Note: the PDK is modified. The flow below ran on ASAP7 with modified .lib files, in which the cells' delays, pin capacitances and power were randomly rescaled. The results are therefore not those of the original ASAP7. The other PDK files (.lef, .gds, wire RC) are unchanged.

`config.mk`:
```
export PLATFORM = asap7
export DESIGN_NAME = fetch_ctrl
export DESIGN_NICKNAME = d
export VERILOG_FILES = /design/src/rtl/fetch_ctrl_pkg.sv /design/src/rtl/fetch_ctrl_sat_counter.sv /design/src/rtl/fetch_ctrl.sv
export SDC_FILE = /design/constraint.sdc
export NUM_CORES = 1
export LEC_CHECK = 0
export BUFFER_PORTS_ARGS = -buffer_cell BUFx2_ASAP7_75t_R
export CAP_MARGIN = 5
export CORE_MARGIN = 2
export CORE_UTILIZATION = 28
export CORNER = TC
export CTS_CLUSTER_SIZE = 10
export DETAILED_ROUTE_END_ITERATION = 8
export HOLD_SLACK_MARGIN = 8.0
export SLEW_MARGIN = 20
export SYNTH_ARGS = -nofsm -noshare
export SYNTH_HDL_FRONTEND = slang
export SYNTH_SLANG_ARGS = --single-unit
export TC_NLDM_LIB_FILES = /design/modified/asap7sc7p5t_AO_RVT_TT_nldm_211120.lib /design/modified/asap7sc7p5t_INVBUF_RVT_TT_nldm_220122.lib /design/modified/asap7sc7p5t_OA_RVT_TT_nldm_211120.lib /design/modified/asap7sc7p5t_SIMPLE_RVT_TT_nldm_211120.lib /design/modified/asap7sc7p5t_SEQ_RVT_TT_nldm_220123.lib
```
`constraint.sdc`:
```
# times in ps, capacitances in fF
create_clock -name clk_87 -period 485 [get_ports clk_87]
set_input_delay 72.75 -clock clk_87 [delete_from_list [all_inputs] [get_ports clk_87]]
set_output_delay 72.75 -clock clk_87 [all_outputs]
set_load 1 [all_outputs]
```
`src/rtl/fetch_ctrl_pkg.sv`:
```
// Shared types for the fetch-stage controller: address width, FSM encoding and
// the fixed-priority request decode used by the PC-select mux.
package fetch_ctrl_pkg;

    localparam int ADDR_WIDTH = 32;

    typedef enum logic [1:0] {
        ST_BOOT  = 2'd0,
        ST_RUN   = 2'd1,
        ST_STALL = 2'd2,
        ST_EXC   = 2'd3
    } fetch_state_e;

    typedef enum logic [2:0] {
        REQ_NONE  = 3'd0,
        REQ_STALL = 3'd1,
        REQ_JMP   = 3'd2,
        REQ_BR    = 3'd3,
        REQ_EXC   = 3'd4
    } fetch_req_e;

    // Older pipeline stages win: exception, then EX branch, then ID jump, then stall.
    function automatic fetch_req_e pick_req(input logic exc, input logic br,
                                            input logic jmp, input logic stall);
        if (exc)        return REQ_EXC;
        else if (br)    return REQ_BR;
        else if (jmp)   return REQ_JMP;
        else if (stall) return REQ_STALL;
        else            return REQ_NONE;
    endfunction

endpackage

```
`src/rtl/fetch_ctrl_sat_counter.sv`:
```
// Saturating up-counter for performance statistics; holds at all-ones instead
// of wrapping so an overflowed count is still recognisable.
module sat_counter #(
    parameter int CNT_W = 16
) (
    input  logic             clk_i,
    input  logic             rst_ni,
    input  logic             inc_i,
    input  logic             clear_i,
    output logic [CNT_W-1:0] cnt_o
);

    logic [CNT_W-1:0] cnt_q, cnt_d;

    always_comb begin
        cnt_d = cnt_q;
        if (clear_i)
            cnt_d = '0;
        else if (inc_i && (cnt_q != '1))
            cnt_d = cnt_q + 1'b1;
    end

    always_ff @(posedge clk_i or negedge rst_ni) begin
        if (!rst_ni) cnt_q <= '0;
        else         cnt_q <= cnt_d;
    end

    assign cnt_o = cnt_q;

endmodule

```
`src/rtl/fetch_ctrl.sv`:
```
// Fetch-stage sequencer: boot hold, redirect/stall arbitration onto the fetch
// unit's PC-select pair, pipeline flushes, stall watchdog and perf counters.
module fetch_ctrl
    import fetch_ctrl_pkg::*;
#(
    parameter int                    BOOT_CYCLES = 4,
    parameter int                    MAX_STALL   = 64,
    parameter logic [ADDR_WIDTH-1:0] EXC_VEC     = 32'h80,
    parameter int                    CNT_W       = 16
) (
    input  logic                  clk_87,
    input  logic                  rst_n_87,
    input  logic                  stall_87,
    input  logic                  jmp_87,
    input  logic [ADDR_WIDTH-1:0] jmp_tgt_87,
    input  logic                  br_taken_87,
    input  logic [ADDR_WIDTH-1:0] br_tgt_87,
    input  logic                  exc_87,
    input  logic [ADDR_WIDTH-1:0] if_npc_87,
    output logic [ADDR_WIDTH-1:0] pc_87,
    output logic                  sel_87,
    output logic                  fetch_rst_87,
    output logic                  flush_if_87,
    output logic                  flush_id_87,
    output logic                  stall_err_87,
    output logic [CNT_W-1:0]      stall_cnt_87,
    output logic [CNT_W-1:0]      redir_cnt_87,
    output logic [1:0]            state_87
);

    localparam int              RUN_W     = $clog2(MAX_STALL + 1);
    localparam logic [3:0]      BOOT_LAST = 4'(BOOT_CYCLES - 1);
    localparam logic [RUN_W-1:0] RUN_LAST = RUN_W'(MAX_STALL - 1);

    fetch_state_e     state_q, state_d;
    logic [3:0]       boot_q, boot_d;
    logic [RUN_W-1:0] run_q, run_d;
    logic             err_q, err_d;
    fetch_req_e       req;
    logic             stall_win, redir_win;

    always_comb begin
        req          = pick_req(exc_87, br_taken_87, jmp_87, stall_87);
        state_d      = state_q;
        boot_d       = boot_q;
        fetch_rst_87 = 1'b0;
        sel_87       = 1'b0;
        pc_87        = if_npc_87;
        flush_if_87  = 1'b0;
        flush_id_87  = 1'b0;
        stall_win    = 1'b0;
        redir_win    = 1'b0;

        unique case (state_q)
            ST_BOOT: begin
                fetch_rst_87 = 1'b1;
                pc_87        = '0;
                flush_if_87  = 1'b1;
                flush_id_87  = 1'b1;
                boot_d       = boot_q + 4'd1;
                if (boot_q == BOOT_LAST) begin
                    state_d = ST_RUN;
                    boot_d  = '0;
                end
            end
            ST_RUN, ST_STALL: begin
                unique case (req)
                    REQ_EXC: begin
                        sel_87      = 1'b1;
                        pc_87       = EXC_VEC;
                        flush_if_87 = 1'b1;
                        flush_id_87 = 1'b1;
                        redir_win   = 1'b1;
                        state_d     = ST_EXC;
                    end
                    REQ_BR: begin
                        sel_87      = 1'b1;
                        pc_87       = br_tgt_87;
                        flush_if_87 = 1'b1;
                        flush_id_87 = 1'b1;
                        redir_win   = 1'b1;
                        state_d     = ST_RUN;
                    end
                    REQ_JMP: begin
                        sel_87      = 1'b1;
                        pc_87       = jmp_tgt_87;
                        flush_if_87 = 1'b1;
                        redir_win   = 1'b1;
                        state_d     = ST_RUN;
                    end
                    // Re-present the address already in flight so the fetch regs hold.
                    REQ_STALL: begin
                        sel_87    = 1'b1;
                        pc_87     = if_npc_87 - ADDR_WIDTH'(4);
                        stall_win = 1'b1;
                        state_d   = ST_STALL;
                    end
                    default: state_d = ST_RUN;
                endcase
            end
            // Fetch proceeds sequentially from the vector; only the stale slot is killed.
            ST_EXC: begin
                flush_if_87 = 1'b1;
                state_d     = ST_RUN;
            end
            default: state_d = ST_BOOT;
        endcase
    end

    // Watchdog on consecutive stall cycles; any other cycle restarts the run.
    always_comb begin
        run_d = '0;
        err_d = err_q;
        if (stall_win) begin
            run_d = (run_q == RUN_LAST) ? run_q : run_q + 1'b1;
            if (run_q == RUN_LAST)
                err_d = 1'b1;
        end
    end

    always_ff @(posedge clk_87 or negedge rst_n_87) begin
        if (!rst_n_87) begin
            state_q <= ST_BOOT;
            boot_q  <= '0;
            run_q   <= '0;
            err_q   <= 1'b0;
        end else begin
            state_q <= state_d;
            boot_q  <= boot_d;
            run_q   <= run_d;
            err_q   <= err_d;
        end
    end

    sat_counter #(.CNT_W(CNT_W)) u_stall_cnt (
        .clk_i   (clk_87),
        .rst_ni  (rst_n_87),
        .inc_i   (stall_win),
        .clear_i (1'b0),
        .cnt_o   (stall_cnt_87)
    );

    sat_counter #(.CNT_W(CNT_W)) u_redir_cnt (
        .clk_i   (clk_87),
        .rst_ni  (rst_n_87),
        .inc_i   (redir_win),
        .clear_i (1'b0),
        .cnt_o   (redir_cnt_87)
    );

    assign stall_err_87 = err_q;
    assign state_87     = state_q;

endmodule

```
`asap7_excerpts/config.mk`:
```
# From asap7/config.mk (excerpt)
# The design's config.mk overrides what is set with ?=.
export DONT_USE_CELLS          = *x1p*_ASAP7* *xp*_ASAP7*
export DONT_USE_CELLS          += SDF* ICG*
export MIN_ROUTING_LAYER       ?= M2
export MIN_CLK_ROUTING_LAYER   ?= M4
export MAX_ROUTING_LAYER       ?= M7
```
`asap7_excerpts/tech.lef`:
```
# From asap7/lef/asap7_tech_1x_201209.lef (excerpt)
LAYER M2
  TYPE ROUTING ;
  DIRECTION HORIZONTAL ;
  WIDTH 0.018 ;
  PITCH 0.045 0.036 ;
END M2
LAYER M3
  TYPE ROUTING ;
  DIRECTION VERTICAL ;
  PITCH 0.036 ;
  WIDTH 0.018 ;
END M3
LAYER M4
  TYPE ROUTING ;
  DIRECTION HORIZONTAL ;
  PITCH 0.048 ;
  WIDTH 0.024 ;
END M4
LAYER M5
  TYPE ROUTING ;
  DIRECTION VERTICAL ;
  PITCH 0.048 ;
  WIDTH 0.024 ;
END M5
LAYER M6
  TYPE ROUTING ;
  DIRECTION HORIZONTAL ;
  PITCH 0.064 ;
  WIDTH 0.032 ;
END M6
LAYER M7
  TYPE ROUTING ;
  DIRECTION VERTICAL ;
  PITCH 0.064 ;
  WIDTH 0.032 ;
  TYPE ROUTING ;
  DIRECTION VERTICAL ;
END M7
# From asap7/lef/asap7sc7p5t_28_R_1x_220121a.lef (excerpt)
SITE asap7sc7p5t
  CLASS CORE ;
  SIZE 0.054 BY 0.270 ;
END asap7sc7p5t
```
`asap7_excerpts/setRC.tcl`:
```
# From asap7/setRC.tcl (excerpt)
# kohm/um and fF/um, for estimates until the routed wires are extracted.
set_layer_rc -layer M2 -resistance 4.62311E-02 -capacitance 1.84542E-01
set_layer_rc -layer M3 -resistance 3.63251E-02 -capacitance 1.53955E-01
set_layer_rc -layer M4 -resistance 2.03083E-02 -capacitance 1.89434E-01
set_layer_rc -layer M5 -resistance 1.93005E-02 -capacitance 1.71593E-01
set_layer_rc -layer M6 -resistance 1.18619E-02 -capacitance 1.76146E-01
set_layer_rc -layer M7 -resistance 1.25311E-02 -capacitance 1.47030E-01
set_wire_rc -signal -resistance 3.23151E-02 -capacitance 1.73323E-01
set_wire_rc -clock -resistance 5.13971E-02 -capacitance 1.44549E-01
```
`asap7_excerpts/modified/cells.lib`:
```
/* modified .lib: these are not the original PDK's values */
/* Excerpt of the modified library that the flow read. Cells: for some kinds of gate, the type with
   the most total area after synthesis (run 1). Some cells of the worst setup path after layout (run
   1) are included. Delay tables are given for some arcs of that path, cut to the rows and columns
   near its slews and loads. Where several tables fit an arc's edges, the slowest sets its delay;
   tables that set no delay on this path are left out. The other tables are samples, cut to their
   first index points. All files have the units and conditions of the first. Other cells, attributes
   and tables are omitted. */
/* /design/modified/asap7sc7p5t_AO_RVT_TT_nldm_211120.lib (modified) */
library (asap7sc7p5t_AO_RVT_TT_nldm_211120) {
  delay_model : table_lookup;
  capacitive_load_unit (1,ff);
  leakage_power_unit : "1pW";
  time_unit : "1ps";
  voltage_unit : "1V";
  nom_voltage : 0.7;
  lu_table_template (delay_template_7x7_x1) {
    variable_1 : input_net_transition;
    variable_2 : total_output_net_capacitance;
  }
  power_lut_template (power_template_7x7_x1) {
    variable_1 : input_transition_time;
    variable_2 : total_output_net_capacitance;
  }
  cell (AO21x1_ASAP7_75t_R) {
    area : 0.08748;
    leakage_power () {
      value : 124.973;
    }
    pin (Y) {
      direction : output;
      function : "(A1 * A2) + (B)";
      max_capacitance : 46.08;
      timing () {
        related_pin : "B";
        timing_sense : positive_unate;
        timing_type : combinational;
        when : "(!A1 * A2)";
        cell_rise (delay_template_7x7_x1) {
          index_1 ("20, 40");
          index_2 ("0.72, 1.44, 2.88");
          values ( \
            "21.9948, 25.6839, 32.6623", \
            "26.9292, 30.6769, 37.7304" \
          );
        }
      }
      internal_power () {
        related_pin : "B";
        when : "(!A1 * !A2)";
        rise_power (power_template_7x7_x1) {
          index_1 ("5, 10");
          index_2 ("0.72, 1.44");
          values ( \
            "0.0849005, 0.0883058", \
            "0.0814061, 0.0846191" \
          );
        }
      }
    }
    pin (A1) {
      direction : input;
      capacitance : 0.511543;
    }
    pin (A2) {
      direction : input;
      capacitance : 0.524418;
    }
    pin (B) {
      direction : input;
      capacitance : 0.525078;
    }
  }
}
/* /design/modified/asap7sc7p5t_INVBUF_RVT_TT_nldm_220122.lib (modified) */
library (asap7sc7p5t_INVBUF_RVT_TT_nldm_211120) {
  lu_table_template (delay_template_7x7_x1) {
    variable_1 : input_net_transition;
    variable_2 : total_output_net_capacitance;
  }
  cell (BUFx2_ASAP7_75t_R) {
    area : 0.0729;
    leakage_power () {
      value : 72.3058;
    }
    pin (Y) {
      direction : output;
      function : "A";
      max_capacitance : 92.16;
    }
    pin (A) {
      direction : input;
      capacitance : 0.603735;
    }
  }
  cell (BUFx4f_ASAP7_75t_R) {
    area : 0.11664;
    pin (Y) {
      direction : output;
      function : "A";
      max_capacitance : 184.32;
      timing () {
        related_pin : "A";
        timing_sense : positive_unate;
        timing_type : combinational;
        cell_fall (delay_template_7x7_x1) {
          index_1 ("5, 10, 20");
          index_2 ("2.88, 5.76");
          values ( \
            "23.8793, 27.999", \
            "26.3408, 30.3268", \
            "31.1998, 35.2795" \
          );
        }
      }
    }
    pin (A) {
      direction : input;
      capacitance : 1.13473;
    }
  }
  cell (INVx1_ASAP7_75t_R) {
    area : 0.04374;
    leakage_power () {
      value : 48.6009;
    }
    pin (Y) {
      direction : output;
      function : "!A";
      max_capacitance : 46.08;
      timing () {
        related_pin : "A";
        timing_sense : negative_unate;
        timing_type : combinational;
        cell_rise (delay_template_7x7_x1) {
          index_1 ("20, 40, 80");
          index_2 ("0.72, 1.44, 2.88");
          values ( \
            "11.3613, 14.9632, 20.7413", \
            "15.3761, 20.2846, 27.6714", \
            "20.6621, 27.5608, 37.9659" \
          );
        }
      }
    }
    pin (A) {
      direction : input;
      capacitance : 0.582732;
    }
  }
}
/* /design/modified/asap7sc7p5t_OA_RVT_TT_nldm_211120.lib (modified) */
library (asap7sc7p5t_OA_RVT_TT_nldm_211120) {
  lu_table_template (delay_template_7x7_x1) {
    variable_1 : input_net_transition;
    variable_2 : total_output_net_capacitance;
  }
  cell (OAI21x1_ASAP7_75t_R) {
    area : 0.11664;
    leakage_power () {
      value : 130.279;
    }
    pin (Y) {
      direction : output;
      function : "(!A1 * !A2) + (!B)";
      max_capacitance : 46.08;
      timing () {
        related_pin : "A1";
        timing_sense : negative_unate;
        timing_type : combinational;
        cell_rise (delay_template_7x7_x1) {
          index_1 ("5, 10, 20");
          index_2 ("0.72, 1.44");
          values ( \
            "10.0217, 12.786", \
            "11.4931, 14.2852", \
            "14.5453, 17.4823" \
          );
        }
      }
    }
    pin (A1) {
      direction : input;
      capacitance : 1.3905;
    }
    pin (A2) {
      direction : input;
      capacitance : 1.19062;
    }
    pin (B) {
      direction : input;
      capacitance : 1.56336;
    }
  }
}
/* /design/modified/asap7sc7p5t_SIMPLE_RVT_TT_nldm_211120.lib (modified) */
library (asap7sc7p5t_SIMPLE_RVT_TT_nldm_211120) {
  lu_table_template (delay_template_7x7_x1) {
    variable_1 : input_net_transition;
    variable_2 : total_output_net_capacitance;
  }
  power_lut_template (power_template_7x7_x1) {
    variable_1 : input_transition_time;
    variable_2 : total_output_net_capacitance;
  }
  cell (AND2x2_ASAP7_75t_R) {
    area : 0.08748;
    leakage_power () {
      value : 83.8802;
    }
    pin (Y) {
      direction : output;
      function : "(A * B)";
      max_capacitance : 92.16;
      timing () {
        related_pin : "A";
        timing_sense : positive_unate;
        timing_type : combinational;
        cell_fall (delay_template_7x7_x1) {
          index_1 ("40, 80, 160");
          index_2 ("1.44, 2.88, 5.76, 11.52");
          values ( \
            "35.9074, 39.4931, 45.4615, 56.3985", \
            "47.0508, 50.901, 57.1627, 68.242", \
            "62.7474, 67.0089, 73.6534, 84.8803" \
          );
        }
      }
    }
    pin (A) {
      direction : input;
      capacitance : 0.41566;
    }
    pin (B) {
      direction : input;
      capacitance : 0.452637;
    }
  }
  cell (MAJx2_ASAP7_75t_R) {
    area : 0.13122;
    leakage_power () {
      value : 127.817;
    }
    pin (Y) {
      direction : output;
      function : "(A * B) + (A * C) + (B * C)";
      max_capacitance : 92.16;
      timing () {
        related_pin : "A";
        timing_sense : positive_unate;
        timing_type : combinational;
        cell_rise (delay_template_7x7_x1) {
          index_1 ("5, 10");
          index_2 ("1.44, 2.88");
          values ( \
            "23.9872, 28.2436", \
            "25.62, 29.868" \
          );
        }
      }
    }
    pin (A) {
      direction : input;
      capacitance : 0.65738;
    }
    pin (B) {
      direction : input;
      capacitance : 1.24048;
    }
    pin (C) {
      direction : input;
      capacitance : 1.05491;
    }
  }
  cell (NAND2x1_ASAP7_75t_R) {
    area : 0.08748;
    leakage_power () {
      value : 64.7772;
    }
    pin (Y) {
      direction : output;
      function : "(!A) + (!B)";
      max_capacitance : 46.08;
      timing () {
        related_pin : "B";
        timing_sense : negative_unate;
        timing_type : combinational;
        cell_fall (delay_template_7x7_x1) {
          index_1 ("5, 10, 20");
          index_2 ("0.72, 1.44, 2.88");
          values ( \
            "6.58752, 8.74637, 12.9494", \
            "8.22517, 10.3772, 14.5586", \
            "10.318, 13.2399, 17.9232" \
          );
        }
      }
    }
    pin (A) {
      direction : input;
      capacitance : 0.881263;
    }
    pin (B) {
      direction : input;
      capacitance : 0.881395;
    }
  }
  cell (NOR2x1_ASAP7_75t_R) {
    area : 0.08748;
    leakage_power () {
      value : 88.6278;
    }
    pin (Y) {
      direction : output;
      function : "(!A * !B)";
      max_capacitance : 46.08;
      timing () {
        related_pin : "A";
        timing_sense : negative_unate;
        timing_type : combinational;
        cell_rise (delay_template_7x7_x1) {
          index_1 ("5, 10");
          index_2 ("0.72, 1.44");
          values ( \
            "13.6743, 17.808", \
            "15.8897, 20.056" \
          );
        }
      }
    }
    pin (A) {
      direction : input;
      capacitance : 0.821115;
    }
    pin (B) {
      direction : input;
      capacitance : 0.834088;
    }
  }
  cell (OR3x1_ASAP7_75t_R) {
    area : 0.08748;
    leakage_power () {
      value : 81.9928;
    }
    pin (Y) {
      direction : output;
      function : "(A) + (B) + (C)";
      max_capacitance : 46.08;
      timing () {
        related_pin : "A";
        timing_sense : positive_unate;
        timing_type : combinational;
        cell_rise (delay_template_7x7_x1) {
          index_1 ("5, 10, 20");
          index_2 ("0.72, 1.44");
          values ( \
            "13.0386, 16.0377", \
            "14.6808, 17.6742", \
            "17.4983, 20.499" \
          );
        }
      }
    }
    pin (A) {
      direction : input;
      capacitance : 0.520528;
    }
    pin (B) {
      direction : input;
      capacitance : 0.486695;
    }
    pin (C) {
      direction : input;
      capacitance : 0.486946;
    }
  }
  cell (TIEHIx1_ASAP7_75t_R) {
    area : 0.04374;
    leakage_power () {
      value : 0.666393;
    }
    pin (H) {
      direction : output;
      function : "1";
    }
  }
  cell (XNOR2x2_ASAP7_75t_R) {
    area : 0.16038;
    leakage_power () {
      value : 210.518;
    }
    pin (Y) {
      direction : output;
      function : "(A * B) + (!A * !B)";
      max_capacitance : 92.16;
      internal_power () {
        related_pin : "B";
        when : "!A";
        rise_power (power_template_7x7_x1) {
          index_1 ("5, 10");
          index_2 ("1.44, 2.88, 5.76");
          values ( \
            "0.484794, 0.492554, 0.500179", \
            "0.480875, 0.488313, 0.495658" \
          );
        }
      }
    }
    pin (A) {
      direction : input;
      capacitance : 1.06019;
    }
    pin (B) {
      direction : input;
      capacitance : 1.02498;
    }
  }
  cell (XOR2x1_ASAP7_75t_R) {
    area : 0.17496;
    pin (Y) {
      direction : output;
      function : "(A * !B) + (!A * B)";
      max_capacitance : 46.08;
      timing () {
        related_pin : "B";
        timing_sense : positive_unate;
        timing_type : combinational;
        when : "!A";
        cell_fall (delay_template_7x7_x1) {
          index_1 ("40, 80");
          index_2 ("2.88, 5.76");
          values ( \
            "55.448, 63.6585", \
            "68.6737, 77.1826" \
          );
        }
      }
    }
    pin (A) {
      direction : input;
      capacitance : 1.65571;
    }
    pin (B) {
      direction : input;
      capacitance : 1.65961;
    }
  }
}
/* /design/modified/asap7sc7p5t_SEQ_RVT_TT_nldm_220123.lib (modified) */
library (asap7sc7p5t_SEQ_RVT_TT_nldm_220123) {
  lu_table_template (delay_template_7x7) {
    variable_1 : input_net_transition;
    variable_2 : total_output_net_capacitance;
  }
  power_lut_template (passive_power_template_7x1) {
    variable_1 : input_transition_time;
  }
  cell (DFFASRHQNx1_ASAP7_75t_R) {
    area : 0.37908;
    leakage_power () {
      value : 147.163;
    }
    pin (QN) {
      direction : output;
      function : "IQN";
      max_capacitance : 46.08;
      timing () {
        related_pin : "CLK";
        timing_sense : non_unate;
        timing_type : rising_edge;
        cell_fall (delay_template_7x7) {
          index_1 ("20, 40, 80");
          index_2 ("1.44, 2.88, 5.76");
          values ( \
            "56.8952, 65.0756, 77.1639", \
            "61.9937, 70.1765, 82.2685", \
            "69.3901, 77.5752, 89.6705" \
          );
        }
      }
    }
    pin (CLK) {
      direction : input;
      capacitance : 0.518447;
      internal_power () {
        when : "(!D * !RESETN * !SETN * !QN)";
        rise_power (passive_power_template_7x1) {
          index_1 ("5, 10, 20");
          values ( \
            "0.157538, 0.155824, 0.152945" \
          );
        }
      }
    }
    pin (D) {
      direction : input;
      capacitance : 0.62908;
    }
    pin (RESETN) {
      direction : input;
      capacitance : 0.828565;
    }
    pin (SETN) {
      direction : input;
      capacitance : 1.20898;
    }
    ff (IQN,IQNN) {
      clear : "!SETN";
      clocked_on : "CLK";
      next_state : "!D";
      preset : "!RESETN";
    }
  }
}
```
(results with the modified .lib)
### After elaboration in Yosys (flattened, before gate mapping)

Index checks and enable logic that the tools add are counted.

| word-level totals | value |
|---|---|
| register bits | 46 |
| input port bits | 102 |
| word-level logic and storage cells | 55 |

| operators by class | value |
|---|---|
| muxes and demuxes | 22 |
| reduce and logical (&&, ||, !) cells | 9 |
| eq/ne operators | 13 |
| $add $sub $neg | 5 |

Operators by type and width:

| cell | number |
|---|---|
| $pmux 32 s4 | 1 |
| $pmux 32 s2 | 1 |
| $add 16x1->16 const B | 2 |
| $ne 16x16->1 const B | 2 |
| $sub 32x3->32 const B | 1 |
| $mux 7 | 2 |
| $mux 1 | 9 |
| $add 7x1->7 const B | 1 |
| $eq 7x6->1 const B | 1 |
| $eq 3x2->1 const B | 2 |
| $mux 2 | 3 |
| $pmux 2 s3 | 1 |
| $reduce_or 2->1 | 3 |
| $add 4x1->4 const B | 1 |
| $eq 2x2->1 const B | 2 |
| $eq 4x2->1 const B | 1 |
| $mux 4 | 1 |
| $ne 2x2->1 const B | 2 |
| $pmux 1 s2 | 2 |
| $pmux 2 s2 | 1 |
| $reduce_or 4->1 | 1 |
| $eq 3x1->1 const B | 1 |
| $eq 3x3->1 const B | 1 |
| $mux 3 | 1 |
| 5 further kinds | 6 |

### Logic depth before layout (Yosys ltp)

Gate-level depths: netlist (run 1).

| logic depth | value |
|---|---|
| depth in word-level cells | 9 |
| mapped depth | 8 |

### Cells and area by module

A second synthesis (run 1) with hierarchy kept.

| unflattened totals | value |
|---|---|
| cells, all modules | 495 |
| area total of the unflattened synthesis | 60.230 sq um |

By module, submodules not included:

| module | area an instance (sq um) | cells each | times used |
|---|---|---|---|
| fetch_ctrl | 34.628 | 309 | 1 |
| sat_counter | 12.801 | 93 | 2 |

### Worst setup path before layout (run 1)

Ideal clock, no wire load.

| timing | value |
|---|---|
| path type | input to output |
| start | in if_npc_87[6] |
| end | out pc_87[20] |
| buffers on the path | 3 |
| cell stages on the path | 8 |
| arrival time | 360.2 ps |
| slack | 52.1 ps |
| path through | OR5x1 -> BUFx6f -> OR4x1 -> BUFx6f -> OR3x1 -> OR5x1 -> AO32x1 -> BUFx3 |

| on the way | value |
|---|---|
| cells in the longest elaborated chain, start to end | 3 |

RTL lines:

| what | RTL line | RTL |
|---|---|---|
| start, declared | fetch_ctrl.sv:19 | `input logic [ADDR_WIDTH-1:0] if_npc_87,` |
| $sub 32x3->32 | fetch_ctrl.sv:94 | `pc_87 = if_npc_87 - ADDR_WIDTH'(4);` |
| $pmux 32 s4 | fetch_ctrl.sv:67 | `unique case (req)` |
| $pmux 32 s2 | fetch_ctrl.sv:54 | `unique case (state_q)` |
| end, declared | fetch_ctrl.sv:20 | `output logic [ADDR_WIDTH-1:0] pc_87,` |

Every way passes these cells.

### Final worst setup path (run 1)

| timing | value |
|---|---|
| start | reg state_q[1] (netlist: state_87[1]) |
| end | out pc_87[15] |

| on the way | value |
|---|---|
| cells in the longest elaborated chain, start to end | 3 |
| elaborated cells on any way between the ends | 5 |
| classes of those cells | eq/ne: 2; mux: 1; reduce/logical: 2 |

RTL lines:

| what | RTL line | RTL |
|---|---|---|
| start, declared | fetch_ctrl.sv:35 | `fetch_state_e state_q, state_d;` |
| start signal, assigned | fetch_ctrl.sv:128 | `state_q <= state_d;` |
| $eq 2x1->1 / $eq 2x2->1 (equally long branches) | fetch_ctrl.sv:54 |  |
| $reduce_or 2->1 | fetch_ctrl.sv:54 |  |
| $pmux 32 s2 (*) | fetch_ctrl.sv:54 |  |

Mark *: on every way between the ends. The rest lies on a longest branch, timed or not.

### The excerpt's cells in the synthesized netlist (run 1)

Instances and area:

| cell type | number | area (sq um) |
|---|---|---|
| DFFASRHQNx1 | 46 | 17.438 |
| XNOR2x2 | 22 | 3.528 |
| AO21x1 | 38 | 3.324 |
| OR3x1 | 33 | 2.887 |
| INVx1 | 52 | 2.274 |
| NOR2x1 | 21 | 1.837 |
| BUFx2 | 23 | 1.677 |
| OAI21x1 | 14 | 1.633 |
| AND2x2 | 18 | 1.575 |
| NAND2x1 | 9 | 0.787 |
| MAJx2 | 2 | 0.262 |
| XOR2x1 | 1 | 0.175 |
| TIEHIx1 | 1 | 0.044 |
| other types (26) | 182 | 21.622 |
| all cells | 462 | 59.064 |

### Worst setup path after layout (run 1), arc by arc

With extracted wires. A load is pins plus wire; the timer also models wire resistance, so a delay can differ from the table's value at that load.

| launch | value |
|---|---|
| path type | register to output |
| launch clock arrival | 83.8 ps |

Arcs:

| cell type | arc | edge in and out | input wire delay (ps) | input slew (ps) | fanout | load capacitance (fF) | cell delay (ps) |
|---|---|---|---|---|---|---|---|
| DFFASRHQNx1 | CLK->QN | rise->fall | 0.0 | 42.0 | 3 | 3.77 | 74.1 |
| XOR2x1 | B->Y | fall->fall | 0.4 | 40.9 | 4 | 3.04 | 56.1 |
| AND2x2 | A->Y | fall->fall | 0.2 | 45.2 | 3 | 3.37 | 41.9 |
| BUFx4f | A->Y | fall->fall | 0.2 | 20.0 | 7 | 5.42 | 34.1 |
| INVx1 | A->Y | fall->rise | 1.6 | 20.6 | 3 | 1.99 | 17.3 |
| AO21x1 | B->Y | rise->rise | 0.1 | 22.0 | 1 | 0.92 | 23.5 |
| NAND2x1 | B->Y | rise->fall | 0.1 | 16.7 | 1 | 0.57 | 9.1 |
| AO221x1 | A2->Y | fall->fall | 0.0 | 11.3 | 1 | 0.87 | 37.8 |
| BUFx2 | A->Y | fall->fall | 0.1 | 16.3 | 1 | 1.86 | 31.7 |

| at the end point | value |
|---|---|
| arrival time | 412.2 ps |
| data required time | 412.2 ps |
| slack | 0.0 ps |

(results with the modified .lib)
==> flow_summary.toml, run 1 <==
[job]
drv_cap = 0

[drt]
via_per_inst = 7.110
drc = 0
m2_length_um = 675
num_vias = 5603
drt-total-wl_mm = 2.017
drt_iter0_drc = 180
dr.pass1.iters = 4
ant_nets = 0
wl_per_cell_um = 2.560
wl_m3_um = 913
wl_m4_um = 329

[power]
p_int_w = 0.0002077
p_per_area_nw_per_um2 = 5226
leakagePower_nw = 44.31
ir_worst_vdd_uv = 1715
finalPower_w = 0.0004081
power_frac_comb_pct = 60.0
p_clk_share_pct = 17.7
pwr-share-seq_pct = 22.3
switching_share_pct = 49.11
p_switching_w = 0.0002004

[synthesis]
synth-seq-area-share_pct = 29.52
synth.area.top_cells = "DFFASRHQNx1, XNOR2x2, AO21x1"
netlist_area_um2 = 59.06
yosysWarnings = 1
synth.most_common_cell = "INVx1"
async_flop_share_pct = 100.0
netlist_top_cells_count = "INVx1, DFFASRHQNx1, AO21x1"
synth_seq_cells = 46
syn_avg_cell_area_um2 = 0.1278
ys_dominant_reg_cell = "DFFASRHQNx1"
yosysTopAreaCell = "DFFASRHQNx1"
yosysTopAreaCellShare_pct = 29.52
synth_cell_types = 39
syn_inst = 462

[critical_path]
critPathMaxFanout = 7
path_class = "reg2out"
timing.rr.end = "u_stall_cnt.cnt_o[6]"
crit_arrival_ps = 412
crit_path_end_kind = "primary output"
startpoint_type = "register"
r2r_setup_slack_ps = 114
required_ps = 412
rr_startpoint = "state_87[0]"
r2r_cells = 6

[run_status]
outcome = "complete, no violations"

[sta]
hold_viol = 0
fin_crit_sh_pct = 99.99
timing.final.ws_setup_ps = 0.04055
max_freq_ghz = 2.062
rsz0062_at_grt = "yes"
fin_setup_tns_ps = 0
period_minus_slack_ps = 485.0
skew_ps = 6.471
slew_viol_final = 0
setup_viol = 0
worst-slew-pin-transition_ps = 217.1
max_slew_margin_pct = 32.17

[global_routing]
gr-total-overflow = 0
grtUsageTotal_pct = 6.824
grt_max_degree = 31
grt_pass1_vias = 5263
grt_first_pass_wirelength_mm = 3.000

[placement]
place.gp.congestion = 0.5836
hpwl_mm = 1.637
post-place-ws_ps = 11.99
io_buffers = 172
dp_cells = 775
placed_area_um2 = 76.01

[die]
core_region_area_um2 = 206.3
fp.dieH_um = 18.52
initial_utilization_pct = 28.63
die-area_um2 = 343.1
io_pins = 173
rows = 53
die_w_um = 18.52

[final_layout]
instances_no_fill = 788
nFillCells = 1072
area_delta_synth_final_pct = 32.21
drive_gt1_share_pct = 45.16
stdcell_area_um2 = 78.09
num_antenna_cells = 0
final_nets = 783

[clock_tree]
clkTransAtPathRegs_ps = 43
numClockSinks = 46
cts_tree = "built"
cts_inserted_buffers = 5
clockBufferDepth = 2
clkLatencyLatePin_ps = 85
cts_root_buffer = "BUFx4"
htreeDepth = 2

[hold_path]
worstHoldPathType = "in2async"
-- how the worst max path moves through the flow --
| stage | startpoint | endpoint | cells past startpoint |
|---|---|---|---|
| after floorplan | if_npc_87[6] | pc_87[20] | 8 |
| after global placement | if_npc_87[6] | pc_87[17] | 8 |
| after detailed placement | if_npc_87[6] | pc_87[20] | 8 |
| after CTS | state_87[0] | pc_87[28] | 6 |
| after global routing | state_87[1] | pc_87[8] | 6 |
| final | state_87[1] | pc_87[15] | 8 |
-- worst max-delay path, stage by stage (launching register included) --
cell and delay (ps):
DFFASRHQNx1 74, XOR2x1 56, AND2x2 42, BUFx4f 34, INVx1 17, AO21x1 24
NAND2x1 9, AO221x1 38, BUFx2 32
-- power by group through the flow --
stage                     sequential [W]  clock (W)  combinational [W]
after detailed placement       0.0000932          0           0.000238
after global routing           0.0000931  0.0000772           0.000258
final                          0.0000912  0.0000722           0.000245
after floorplan                0.0000880          0           0.000161
after global placement         0.0000920          0           0.000236
after CTS                      0.0000911  0.0000737           0.000245
-- state kept, by name, indices dropped and copies added, names as in the netlist --
signal	flops
u_redir_cnt.cnt_o	16
u_stall_cnt.cnt_o	16
run_q	7
boot_q	4
state_87	2
stall_err_87	1
-- layout by cell type (no fill, tap or decap), types with 18 or more instances in the layout --
| cell | netlist | final |
|---|---|---|
| BUFx2 | 23 | 171 |
| INVx1 | 52 | 52 |
| DFFASRHQNx1 | 46 | 46 |
| TIEHIx1 | 1 | 46 |
| AO21x1 | 38 | 38 |
| OR3x1 | 33 | 33 |
| AO32x1 | 28 | 28 |
| OR4x1 | 28 | 27 |
| BUFx3 | 8 | 24 |
| XNOR2x2 | 22 | 22 |
| NOR2x1 | 21 | 19 |
| AND2x2 | 18 | 18 |
-- repair_timing --
item / in CTS / in global routing
pin swaps: 2 / 3
gates resized for setup: 5 / 8
setup buffers: 2 / 1
hold buffers: 0 / 0
endpoints found under the setup margin: 18 / 11
gates cloned: 1 / 1
-- logic make-up after synthesis --
group                      synth area share [%]
AOI/OAI and AO/OA                         27.65
buffers and inverters                     8.368
xor gates and xnor gates                  7.949
adders and majority gates                0.4443
DFF                                       29.52
other                                   0.07406
and+or+nand+nor                           25.99
-- stage by stage --
| stage | hold slack (ps) | util (%) |
|---|---|---|
| after global routing | 26.83 | 37.85 |
| final | 30.14 | 37.85 |
| after CTS | 28.11 | 37.67 |
| after global placement | 54.13 | 36.84 |
| after detailed placement | 55.11 | 36.84 |
| after floorplan | 52.61 | - |
-- layer usage --
| metal | share of wire [%] | track usage, % | vias up |
|---|---|---|---|
| M1 | - | - | 2094 |
| M2 | 33 | 13.10 | 3033 |
| M3 | 45 | 12.91 | 391 |
| M4 | 16 | 5.299 | 85 |
| M5 | 4.9 | 2.299 | 0 |
| M6 | 0 | 0 | 0 |
| M7 | 0 | 0 | - |
-- layout make-up --
type | instances | area, um2 | share of cell area, %
clock buffers | 6 | 0.8311 | 1.064
well taps | 106 | 3.091 | 3.958
repair buffers | 199 | 15.12 | 19.36
clock inverters | 2 | 0.4374 | 0.5601
inverters | 52 | 2.274 | 2.913
multi-input cells | 331 | 36.89 | 47.24
tie cells | 46 | 2.012 | 2.577
flip-flops and latches | 46 | 17.44 | 22.33
No activity file was read; power rests on OpenSTA's default activity.
==> run 2: changes to the inputs <==
- CORE_UTILIZATION: 28 -> 29
- clock period: 485 -> 560 ps (I/O delays scaled with it)
(results with the modified .lib)
==> run 2 against run 1 <==
Net effect: clock power fell by 6.1%; global-route usage is 0.062 points lower; clock-buffer cell count rose by 1; highest routed layer unchanged; non-clock buffer count decreased by 17.
==> flow_summary.toml, run 2 (synthesis results as in run 1) <==
[run_status]
outcome = "complete, no violations"

[drt]
ant_nets = 0
drt_iter0_drc = 141
drt-total-wl_mm = 1.934
num_vias = 5441
m2_length_um = 650
wl_per_cell_um = 2.518
wl_m3_um = 872
dr.pass1.iters = 4
via_per_inst = 7.085
wl_m4_um = 312
drc = 0

[power]
ir_worst_vdd_uv = 1965
leakagePower_nw = 42.56
switching_share_pct = 48.06
finalPower_w = 0.0003503
p_clk_share_pct = 19.3
p_switching_w = 0.0001683
p_per_area_nw_per_um2 = 4605
p_int_w = 0.0001819
power_frac_comb_pct = 58.2
pwr-share-seq_pct = 22.5

[hold_path]
worstHoldPathType = "in2async"

[placement]
hpwl_mm = 1.601
io_buffers = 172
place.gp.congestion = 0.5678
post-place-ws_ps = 29.78

[global_routing]
grt_max_degree = 30
grt_pass1_vias = 5362
grt_first_pass_wirelength_mm = 2.958
gr-total-overflow = 0
grtUsageTotal_pct = 6.762

[die]
core_region_area_um2 = 199.4
fp.dieH_um = 18.27
die_w_um = 18.27
rows = 52
io_pins = 173
initial_utilization_pct = 29.62
die-area_um2 = 333.8

[sta]
worst-slew-pin-transition_ps = 204.5
hold_viol = 0
max_slew_margin_pct = 36.09
max_freq_ghz = 1.846
hold_ws_ps = 40.62
slew_viol_final = 0
rsz0062_at_grt = "no"
period_minus_slack_ps = 541.8
skew_ps = 5.376
setup_viol = 0
fin_crit_sh_pct = 96.75
timing.final.ws_setup_ps = 18.21
fin_setup_tns_ps = 0

[clock_tree]
cts_root_buffer = "BUFx4"
clockBufferDepth = 2
clkTransAtPathRegs_ps = 40
numClockSinks = 46
cts_inserted_buffers = 5
htreeDepth = 2
clkLatencyLatePin_ps = 83
cts_tree = "built"

[final_layout]
final_nets = 765
nFillCells = 1055
final_cell_mix = "BUFx2, INVx1, DFFASRHQNx1, TIEHIx1, AO21x1"
final_common_cell = "BUFx2"
drive_gt1_share_pct = 43.37
num_antenna_cells = 0
area_delta_synth_final_pct = 28.78

[critical_path]
rr_startpoint = "state_87[0]"
startpoint_type = "register"
r2r_cells = 6
required_ps = 476
crit_path_end_kind = "primary output"
path_class = "reg2out"
crit_arrival_ps = 458
worstSetupStartpoint = "state_87[0]"
critPathMaxFanout = 14

[job]
drv_cap = 0
[run 2: changes by cell type in the layout (fill, tap and decap cells not counted), moves of 2 or more]
cell and delta:
BUFx6f -3, NOR2x2 -2, BUFx2 +2, NOR2x1 +2
BUFx3 -15
[run 2: final timing paths]
kind / end / slack, ps
worst max-delay path: pc_87[8] / 18
worst min-delay path: u_stall_cnt.cnt_o[5] / 41
worst max register to register: u_stall_cnt.cnt_o[6] / 112
worst min register to register: u_redir_cnt.cnt_o[15] / 53
max in group asynchronous: state_87[0] / 379
min in group clk_87: state_87[1] / 41
[run 2: critical path: stages, from the launching register on]
cell and delay, ps:
DFFASRHQNx1 84, XOR2x1 64, AND2x2 50, AO21x2 56, AO21x1 37, AO222x2 47, BUFx2 31
[run 2: per-layer routing]
metal	part of all wire (%)	vias up	track usage (%)
M7	0	-	0
M6	0	0	0
M5	5.1	0	2.473
M4	16	84	5.247
M3	45	388	12.94
M2	34	2913	12.61
M1	-	2056	-
[run 2: cell type report]
cell class / count / area, um2 / area share [%]
multi-input cells: 330 / 36.67 / 48.21
flip-flops and latches: 46 / 17.44 / 22.93
repair buffers: 182 / 13.40 / 17.62
well taps: 104 / 3.033 / 3.987
inverters: 52 / 2.274 / 2.990
tie cells: 46 / 2.012 / 2.645
clock buffers: 7 / 1.152 / 1.514
clock inverters: 1 / 0.08748 / 0.1150
[run 2: timing repair]
action / 4_1_cts / 5_1_grt
hold buffers: 0 / 0
setup buffers: 2 / 1
resized for setup: 2 / 0
pin swaps: 0 / 0
endpoints found under the setup margin: 14 / 4
[run 2: per-stage QoR]
| stage | instance area, um2 | utilization, % | std cells |
|---|---|---|---|
| after floorplan | 61.03 | - | 507 |
| after global placement | 74.55 | 37.39 | 757 |
| after detailed placement | 74.55 | 37.39 | 757 |
| after CTS | 75.99 | 38.11 | 767 |
| after global routing | 76.06 | 38.15 | 768 |
| final | 76.06 | 38.15 | 768 |
[run 2: power by group through the flow]
stage                     Clock (W)  Combinational, W  Sequential (W)
after floorplan                   0          0.000139       0.0000763
after global placement            0          0.000199       0.0000821
after detailed placement          0          0.000201       0.0000828
after CTS                 0.0000692          0.000205       0.0000793
after global routing      0.0000718          0.000216       0.0000807
final                     0.0000678          0.000204       0.0000788
==> run 3: changes to the inputs <==
- clock period: 560 -> 570 ps (I/O delays scaled with it)
(results with the modified .lib)
==> run 3 against run 2 <==
Net effect: wire length grew 0.67%; power shrank 2.0%; sequential share of layout area is essentially flat; non-clock buffer count shrank 1; design area is essentially flat; clock power shrank 3.8%; largest power group unchanged; critical endpoint unchanged; worst hold slack gained 2.8 ps; sequential power shrank 1%.
==> flow_summary.toml, run 3 (synthesis results as in run 1) <==
[run_status]
outcome = "complete, no violations"

[die]
io_pins = 173
core_region_area_um2 = 199.4
die-area_um2 = 333.8
die_w_um = 18.27
fp.dieH_um = 18.27
rows = 52
initial_utilization_pct = 29.62

[sta]
setup_viol = 0
hold_ws_ps = 43.45
hold_viol = 0
max_freq_ghz = 1.805
slew_viol_final = 0
worst-slew-pin-transition_ps = 205.2
skew_ps = 6.126
fin_setup_tns_ps = 0
period_minus_slack_ps = 553.9
max_slew_margin_pct = 35.87
rsz0062_at_grt = "no"
fin_crit_sh_pct = 97.18

[drt]
num_vias = 5531
ant_nets = 0
via_per_inst = 7.211
m2_length_um = 648
drt-total-wl_mm = 1.947
wl_per_cell_um = 2.538
dr.pass1.iters = 4
drt_iter0_drc = 116
wl_m3_um = 890
wl_m4_um = 320
drc = 0

[critical_path]
r2r_setup_slack_ps = 109
r2r_cells = 6
rr_startpoint = "state_87[0]"
worstSetupStartpoint = "state_87[0]"
crit_arrival_ps = 468
required_ps = 485
timing.rr.end = "u_stall_cnt.cnt_o[6]"
startpoint_type = "register"
critical-path-slowest-cell = "DFFASRHQNx1"
crit_family = "compound AO/OA/AOI/OAI gates"
critPathMaxFanout = 14
path_class = "reg2out"
slowest_delay_ps = 91
crit_path_end_kind = "primary output"
path_cells = "XOR2x1, AND2x2, AO21x2, AO21x1, AO222x2, BUFx2"
cp.buffers_inverters = 1

[global_routing]
gr-total-overflow = 0
grt_first_pass_wirelength_mm = 2.962
grtUsageTotal_pct = 6.761
grt_max_degree = 32
grt_pass1_vias = 5226

[placement]
place.gp.congestion = 0.5766
placed_area_um2 = 74.55
hpwl_mm = 1.602
io_buffers = 172

[clock_tree]
clkLatencyLatePin_ps = 83
cts_root_buffer = "BUFx4"
clkTransAtPathRegs_ps = 40
numClockSinks = 46
cts_tree = "built"
ctsHoldBuffers = 0
htreeDepth = 2
cts_inserted_buffers = 5
clockBufferDepth = 2

[hold_path]
hold_depth = 2
hold_start = "exc_87"
worstHoldPathType = "in2reg"
hold_path_end = "state_87[1]"

[final_layout]
final_common_cell = "BUFx2"
stdcell_area_um2 = 76.05
drive_gt1_share_pct = 43.29
final_nets = 764
num_antenna_cells = 0
area_delta_synth_final_pct = 28.76
final_cell_mix = "BUFx2, INVx1, DFFASRHQNx1, TIEHIx1, AO21x1"

[power]
finalPower_w = 0.0003432
ir_worst_vdd_uv = 1800
leakagePower_nw = 42.62
p_per_area_nw_per_um2 = 4513

[job]
drv_cap = 0
-- run 3: cell count changes in the layout (fill, tap and decap cells not counted), sizes merged --
cell  previous run  this run
BUF            189       188
-- run 3: metal layers --
layer	share of wire (%)	vias up	GRT usage [%]
M3	46	422	13.08
M2	33	2963	12.80
M5	4.5	2	2.130
M7	0	-	0
M4	16	88	5.178
M1	-	2056	-
M6	0	0	0
-- run 3: what timing repair did --
item	4_1_cts	5_1_grt
endpoints found under the hold margin	0	0
setup buffers	2	0
resized for setup	2	0
setup endpoints to repair	4	0
-- run 3: final cells by class --
cell class                 count  area (um2)
clock inverter                 1     0.08748
clock buffer                   7       1.152
fill                        1041       123.3
multi-input combinational    330       36.67
inverter                      52       2.274
timing repair buffer         181       13.38
sequential                    46       17.44
tie                           46       2.012
tap                          104       3.033
-- run 3: worst reg2reg max path, stage by stage (launching register included) --
cell and delay (ps):
DFFASRHQNx1 90, XOR2x1 73, AND3x2 77, BUFx3 64
OAI21x1 46, OR4x1 51, XNOR2x2 45
-- run 3: worst max path at each step --
stage                           end  slack, ps  depth (start not counted)
after floorplan           pc_87[20]        112                          8
after global placement    pc_87[26]         49                          8
after detailed placement  pc_87[26]         46                          8
after CTS                  pc_87[8]         15                          6
after global routing       pc_87[8]          3                          6
final                      pc_87[8]         16                          6
-- run 3: power by group --
group	internal [W]	switching (W)	leakage (nW)
clock	0.0000292	0.0000360	0.956
sequential	0.0000569	0.0000211	3.84
combinational	0.0000928	0.000107	37.8
total	0.000179	0.000164	42.6
-- run 3: metrics by stage --
stage | instances | util [%] | worst slack, ps
6_report | 767 | 38.14 | 16.06
5_1_grt | 767 | 38.14 | 2.797
4_1_cts | 767 | 38.14 | 15.26
3_5_place_dp | 757 | 37.39 | 46.23
3_3_place_gp | 757 | 37.39 | 48.60
2_1_floorplan | 507 | - | 111.6
